==> config.mk <==
export PLATFORM = asap7
export DESIGN_NAME = dag_unit
export DESIGN_NICKNAME = d
export VERILOG_FILES = /design/src/rtl/dag_unit.sv
export SDC_FILE = /design/constraint.sdc
export NUM_CORES = 1
export LEC_CHECK = 0
export BUFFER_PORTS_ARGS = -buffer_cell BUFx2_ASAP7_75t_R
export CAP_MARGIN = 5
export CORE_MARGIN = 3
export CORE_UTILIZATION = 60
export CORNER = TC
export CTS_CLUSTER_SIZE = 12
export DETAILED_ROUTE_END_ITERATION = 8
export PLACE_DENSITY = 0.86
export SETUP_SLACK_MARGIN = 2.0
export SLEW_MARGIN = 30
export SYNTH_ARGS = -nofsm -noshare
export SYNTH_HDL_FRONTEND = slang
export SYNTH_SLANG_ARGS = --single-unit
export TNS_END_PERCENT = 100
==> constraint.sdc <==
# times in ps, capacitances in fF
create_clock -name clk -period 1090 [get_ports clk]
set_input_delay 327 -clock clk [delete_from_list [all_inputs] [get_ports clk]]
set_output_delay 327 -clock clk [all_outputs]
set_load 2 [all_outputs]
==> src/rtl/dag_unit.sv <==
// Data address generator: I/M register file, combinational address formation and post-modify update.
// Define CIRC_BUF_EN to add L/B registers and circular-buffer wrapping of post-modify updates.
module dag_unit (
  input  logic        clk,
  input  logic        rst,
  input  logic        ps_dg_en,
  input  logic        ps_dg_dgsclt,
  input  logic        ps_dg_mdfy,
  input  logic [2:0]  ps_dg_iadd,
  input  logic [2:0]  ps_dg_madd,
  input  logic [4:0]  ps_dg_rd_add,
  input  logic [4:0]  ps_dg_wrt_add,
  input  logic        ps_dg_wrt_en,
  input  logic [15:0] bc_dt,
  output logic [15:0] dg_dm_add,
  output logic [15:0] dg_ps_add,
  output logic [15:0] dg_bc_dt
);

  logic [15:0] i_reg [8];
  logic [15:0] m_reg [8];
`ifdef CIRC_BUF_EN
  logic [15:0] l_reg [8];
  logic [15:0] b_reg [8];
`endif

  logic [15:0] i_cur;
  logic [15:0] sum;
  logic [15:0] addr;
  logic [15:0] post_val;
  logic [15:0] rd_val;
  logic [2:0]  wr_idx;
  logic [2:0]  rd_idx;

  assign i_cur  = i_reg[ps_dg_iadd];
  assign sum    = i_cur + m_reg[ps_dg_madd];
  // Pre-modify addresses are never wrapped, even with circular buffering compiled in.
  assign addr   = ps_dg_mdfy ? sum : i_cur;
  assign wr_idx = ps_dg_wrt_add[2:0];
  assign rd_idx = ps_dg_rd_add[2:0];

`ifdef CIRC_BUF_EN
  logic [15:0] l_cur;
  logic [15:0] b_cur;
  logic [16:0] buf_end;

  assign l_cur   = l_reg[ps_dg_iadd];
  assign b_cur   = b_reg[ps_dg_iadd];
  assign buf_end = {1'b0, b_cur} + {1'b0, l_cur};

  // The stepped pointer is taken mod 2^16 first, then compared against a 17-bit buffer end.
  always_comb begin
    post_val = sum;
    if (l_cur != 16'h0000) begin
      if ({1'b0, sum} >= buf_end) post_val = sum - l_cur;
      else if (sum < b_cur)       post_val = sum + l_cur;
    end
  end
`else
  assign post_val = sum;
`endif

  // NOTE: the register file is built from flops, so it can and must be cleared by reset;
  // a RAM macro would not allow this loop.
  always_ff @(posedge clk or negedge rst) begin
    if (!rst) begin
      for (int k = 0; k < 8; k++) begin
        i_reg[k] <= '0;
        m_reg[k] <= '0;
`ifdef CIRC_BUF_EN
        l_reg[k] <= '0;
        b_reg[k] <= '0;
`endif
      end
    end else begin
      if (ps_dg_en && !ps_dg_mdfy) i_reg[ps_dg_iadd] <= post_val;
      // NOTE: a later non-blocking write to the same element overrides an earlier one,
      // which gives ureg writes priority over the post-modify update.
      if (ps_dg_wrt_en) begin
        case (ps_dg_wrt_add[4:3])
          2'b00: i_reg[wr_idx] <= bc_dt;
          2'b01: m_reg[wr_idx] <= bc_dt;
`ifdef CIRC_BUF_EN
          2'b10: l_reg[wr_idx] <= bc_dt;
          2'b11: begin
            b_reg[wr_idx] <= bc_dt;
            i_reg[wr_idx] <= bc_dt;
          end
`else
          2'b10, 2'b11: ;
`endif
          default: ;
        endcase
      end
    end
  end

  // NOTE: every variable assigned in always_comb gets a default first so no latch is inferred.
  always_comb begin
    rd_val = '0;
    case (ps_dg_rd_add[4:3])
      2'b00: rd_val = i_reg[rd_idx];
      2'b01: rd_val = m_reg[rd_idx];
`ifdef CIRC_BUF_EN
      2'b10: rd_val = l_reg[rd_idx];
      2'b11: rd_val = b_reg[rd_idx];
`endif
      default: rd_val = '0;
    endcase
    if (ps_dg_wrt_en && (ps_dg_wrt_add == ps_dg_rd_add)) rd_val = bc_dt;
  end

  // All outputs are forced to zero while reset is held.
  assign dg_dm_add = (rst && ps_dg_en && !ps_dg_dgsclt) ? addr : 16'h0000;
  assign dg_ps_add = (rst && ps_dg_en &&  ps_dg_dgsclt) ? addr : 16'h0000;
  assign dg_bc_dt  = rst ? rd_val : 16'h0000;

endmodule

# [After elaboration in Yosys (flattened, before gate mapping)]
# Cells that the tools add are included.
[word_totals] reg_bits=256 input_bits=38 output_inout_bits=48 wordCells=70
[classes] add_sub_neg=1 magnitude_cmp=6 n_eq_ne=3 mux=28 n_bitwise=4 n_reduce_logical=12
[op_table] op="$bwmux 128" count=3
[op_table] op="$mux 128" count=3
[op_table] op="$mux 16" count=15
[op_table] op="$bmux 16 s3" count=4
[op_table] op="$demux 16 s3" count=2
[op_table] op="$pmux 16 s2" count=1
[op_table] op="$add 16x16->16" count=1
[op_table] op="$ge 4x4->1 const B" count=4
[op_table] op="$not 3->4" count=4
[op_table] op="$lt 4x1->1 const B" count=2
[op_table] op="$logic_and 1x1->1" count=7
[op_table] op="$eq 5x5->1" count=1
[op_table] op="$eq 2x1->1 const B" count=2
[op_table] op="$logic_not 2->1" count=2
[op_table] op="$logic_not 1->1" count=2
[op_table] op="$reduce_and 2->1" count=1

# [Logic depth before layout (Yosys ltp)]
[depth] depth_word=10 ltp_mapped=16

# [Worst setup path after synthesis]
# Ideal clock, no wire load.
[synth_path] path_kind="input-to-output" start="input ps_dg_iadd[2]" end="output dg_dm_add[11]" t_arrival_ps=718.3 required_time_ps=763.0 path_slack_ps=44.7 stages=13 n_path_buf=3 cell_sequence="BUFx6f OR2x2 OR3x1 OA211x2 OA211x2 BUFx3 XOR2x2 AND4x1 OA211x2 BUFx4f NOR3x2 OR2x2 OA211x2"
[synth_via] elab_chain_cells=7
[synth_rtl] item="from (decl)" line="9" text="input logic [2:0] ps_dg_iadd,"
[synth_rtl] item="$not 3->4 (not written as such) (*)" line="35" text="assign i_cur = i_reg[ps_dg_iadd];"
[synth_rtl] item="$bmux 16 s3 (*)" line="35"
[synth_rtl] item="$mux 16 (not written as such) (*) (2 in series)" line="35"
[synth_rtl] item="$add 16x16->16" line="36" text="assign sum = i_cur + m_reg[ps_dg_madd];"
[synth_rtl] item="$mux 16 (*)" line="38" text="assign addr = ps_dg_mdfy ? sum : i_cur;"
[synth_rtl] item="$mux 16 (*)" line="114" text="assign dg_dm_add = (rst && ps_dg_en && !ps_dg_dgsclt) ? addr : 16'h0000;"
[synth_rtl] item="to (decl)" line="15" text="output logic [15:0] dg_dm_add,"
# Mark *: on every way between the ends. The rest lies on a longest branch, timed or not. The select of a mux whose other input is x is not followed.

# [Worst setup path in the final report]
[layout_path] start="input ps_dg_iadd[2]" end="output dg_dm_add[8]"
# Same word-level chain as after synthesis.

==> results by group <==
Setup path
  – Kind of launch point of the worst setup path: primary input
  – Required arrival time at the worst endpoint: 763 ps
  – Arrival time reported for the critical path endpoint: 755 ps
  – Endpoint kind of the worst setup timing path: output port
  – Worst r2r path cells: 12
  – Kind of critical path: primary input to output port
  – CP max FO: 11
  – Setup slack of the most critical reg-to-reg path: 593 ps

Floorplanning
  – Area enclosed by the die boundary: 799 um2
  – Die extent in x: 28.3 um
  – Die height: 28.3 um
  – Row count: 81
  – Core footprint: 485 um2
  – I/O pin total: 86
  – Initial cell density of the core: 0.613

Global route
  – Grt total ovfl: 0
  – First-pass GRT wire length: 12800 um
  – Pin count of the biggest net entering global routing: 69
  – Number of global-route vias before repair: 21500
  – GRT Total Usage: 0.127

Clock network
  – Maximum count of clock buffers along a single path: 3
  – TritonCTS buffer count: 25
  – Count of clock tree sinks: 256
  – CTS clk-pin slew, worst paths: 12 ps
  – Clock tree from TritonCTS: built
  – Cell at the root of the clock tree: BUFx8_ASAP7_75t_R
  – Clock network latency to the later pin of the worst-skew pair: 98 ps
  – # H-tree levels: 1

Final layout
  – Area of all placed cells without fillers: 322 um2
  – # nets final: 2699
  – Final cell count without fillers: 2822
  – Count of inserted antenna diode cells: 0
  – Area growth from synthesis to layout: 8.21%
  – Proportion of layout cells with a drive suffix above 1: 0.320

Status
  – Result of the run: complete, no violations

STA
  – Max-slew headroom at the worst pin: 0.279
  – Total of endpoints with negative setup slack in the final report: 0
  – Transition at the pin with the smallest max-transition slack: 231 ps
  – Setup repair after global routing missed its margin: no
  – Setup TNS after final layout: 0 ps
  – Final-report hold violation count: 0
  – Max Fclk: 924 MHz
  – Smallest setup slack after layout: 7.86 ps
  – Clock tree skew after final layout: 11.0 ps
  – Portion of the clock cycle consumed by the worst path in the final layout: 0.993
  – Max Slew Vio Count: 0
  – Minimum period implied by the final worst setup slack: 1082 ps

Pwr
  – Reported leakage power: 227 nW
  – Pwr per Cell Area: 4560 nW/um2
  – Worst supply voltage drop on vdd: 1.94 mV

Yosys
  – Share of async-settable or async-resettable flops after synthesis: 1.00
  – Netlist area before placement: 298 um2
  – Synthesized instance count: 2389
  – Synthesized area divided by synthesized cell count: 0.125 um2
  – Synth cell types: 50
  – Flip-flop and latch count after synthesis: 256
  – Primary FF master, synth: DFFASRHQNx1_ASAP7_75t_R
  – Sequential element share of the synthesized area: 0.326
  – Number of warning messages in the yosys log: 1

Job
  – MaxCap Viol Count: 0

Drt
  – Highest layer used for signal routing: M7
  – Total Wirelength: 8940 um
  – Via density: 8.97
  – Drt first pass iters: 6
  – M2 Routed Length: 2320 um
  – Post-route DRC: 0
  – Antenna Nets Post-Route: 0
  – Final routed wire length divided by cell count: 3.17 um
  – Wire length on M4: 1860 um
  – 1st-iter DRT viols: 979
  – Number of vias after detailed routing: 25300
  – M3 Routed Length: 4350 um

Placed design
  – Number of input and output port buffers inserted: 85
  – Cell area after placement: 311 um2
  – Estimated wirelength of the detail-placed design: 6170 um
  – Placement-stage worst setup slack: 2.72 ps
  – Cells after DPL: 2778
  – Final weighted congestion of routability-driven global placement: 0.649

Hold path
  – Worst hold path type: flip-flop to flip-flop
  – Cell depth of the worst hold path: 2
## worst paths after layout
path	start	to
worst min-delay path	m_reg[92]	m_reg[92]
max in group asynchronous	rst	m_reg[29]
worst max register to register	m_reg[64]	i_reg[94]
worst min register to register	m_reg[92]	m_reg[92]
min in group asynchronous	rst	m_reg[63]
worst max-delay path	ps_dg_iadd[2]	dg_dm_add[8]
## what timing repair did
item	in CTS	in global routing
gates resized for setup	0	13
setup buffers	0	13
hold buffers	0	0
endpoints found under the setup margin	0	12
## layer usage
layer	vias to the layer above	track usage
M7	-	0
M6	4	0
M5	18	0.0326
M4	350	0.0495
M3	3103	0.266
M2	13300	0.270
M1	8591	-
## per-stage QoR
stage	hold slack, ps	util	power (mW)
2_1_floorplan	74.0	-	1.08
3_5_place_dp	76.8	0.641	1.19
3_3_place_gp	77.0	0.641	1.17
4_1_cts	77.1	0.658	1.44
5_1_grt	78.3	0.663	1.50
6_report	77.4	0.663	1.47
## cell families (layout without fill, tap and decap cells)
logic type,Yosys count,in the layout,share of synthesized area
compound gates,778,778,0.287
other cells,1,256,0.000147
fa+ha+maj,14,14,0.00642
buf+inv,424,440,0.0919
flops,256,256,0.326
xor+xnor,36,36,0.0196
simple gates,880,880,0.269
## final cells by class
type / instances / area, um2
tie: 256 / 11.2
inverter: 217 / 9.56
clock inverter: 2 / 0.467
multi-input combinational: 1708 / 173
fill: 2431 / 163
tap: 162 / 4.72
clock buffer: 25 / 7.58
sequential: 256 / 97.0
timing repair buffer: 196 / 18.1
## where the power goes
part	internal, mW	switching (mW)	leakage [nW]
combinational	0.356	0.345	167
sequential	0.406	0.101	47.1
clock	0.148	0.111	12.3
## synthesized netlist by cell type, types with 12 or more instances
master                   count  area share
OA21x2_ASAP7_75t_R         130       0.045
AO221x1_ASAP7_75t_R         18      0.0088
XNOR2x2_ASAP7_75t_R         17      0.0092
INVx1_ASAP7_75t_R          215       0.032
NOR2x1_ASAP7_75t_R         165       0.049
BUFx3_ASAP7_75t_R           13      0.0038
AOI21x1_ASAP7_75t_R         23      0.0090
OR4x1_ASAP7_75t_R           26      0.0089
NAND3x1_ASAP7_75t_R         15      0.0081
OR3x1_ASAP7_75t_R          138       0.041
DFFASRHQNx1_ASAP7_75t_R    256        0.33
OA22x2_ASAP7_75t_R          20      0.0098
BUFx6f_ASAP7_75t_R          12      0.0059
XOR2x2_ASAP7_75t_R          16      0.0086
BUFx2_ASAP7_75t_R          171       0.042
AND2x2_ASAP7_75t_R          93       0.027
OAI21x1_ASAP7_75t_R         28       0.011
NAND2x1_ASAP7_75t_R        287       0.084
AND3x1_ASAP7_75t_R          86       0.025
AO33x2_ASAP7_75t_R          16      0.0078
OR2x2_ASAP7_75t_R           36       0.011
AO21x1_ASAP7_75t_R         232       0.068
MAJx2_ASAP7_75t_R           13      0.0057
OA211x2_ASAP7_75t_R        271        0.11
## critical path, cell delays in order
cell and delay, ps:
BUFx3_ASAP7_75t_R 30, BUFx3_ASAP7_75t_R 32, NOR2x2_ASAP7_75t_R 26, AO32x1_ASAP7_75t_R 45
OA211x2_ASAP7_75t_R 39, FAx1_ASAP7_75t_R 39, MAJx2_ASAP7_75t_R 39, OA21x2_ASAP7_75t_R 29
OA211x2_ASAP7_75t_R 31, XNOR2x2_ASAP7_75t_R 37, AO21x2_ASAP7_75t_R 29, AND2x2_ASAP7_75t_R 23
BUFx2_ASAP7_75t_R 22
## cell usage in the layout (no fill, tap or decap), types with 11 or more instances in the layout
master / instances
NAND2x1_ASAP7_75t_R: 287
OA211x2_ASAP7_75t_R: 271
DFFASRHQNx1_ASAP7_75t_R: 256
TIEHIx1_ASAP7_75t_R: 256
AO21x1_ASAP7_75t_R: 231
INVx1_ASAP7_75t_R: 215
NOR2x1_ASAP7_75t_R: 165
OR3x1_ASAP7_75t_R: 138
OA21x2_ASAP7_75t_R: 130
AND2x2_ASAP7_75t_R: 92
AND3x1_ASAP7_75t_R: 86
BUFx3_ASAP7_75t_R: 86
BUFx2_ASAP7_75t_R: 81
OR2x2_ASAP7_75t_R: 35
OAI21x1_ASAP7_75t_R: 28
OR4x1_ASAP7_75t_R: 26
BUFx16f_ASAP7_75t_R: 24
BUFx6f_ASAP7_75t_R: 24
AOI21x1_ASAP7_75t_R: 23
OA22x2_ASAP7_75t_R: 20
XNOR2x2_ASAP7_75t_R: 17
AO221x1_ASAP7_75t_R: 16
XOR2x2_ASAP7_75t_R: 16
AO33x2_ASAP7_75t_R: 16
NAND3x1_ASAP7_75t_R: 15
MAJx2_ASAP7_75t_R: 13
AND4x1_ASAP7_75t_R: 11
Power figures use the tool's default switching activity.
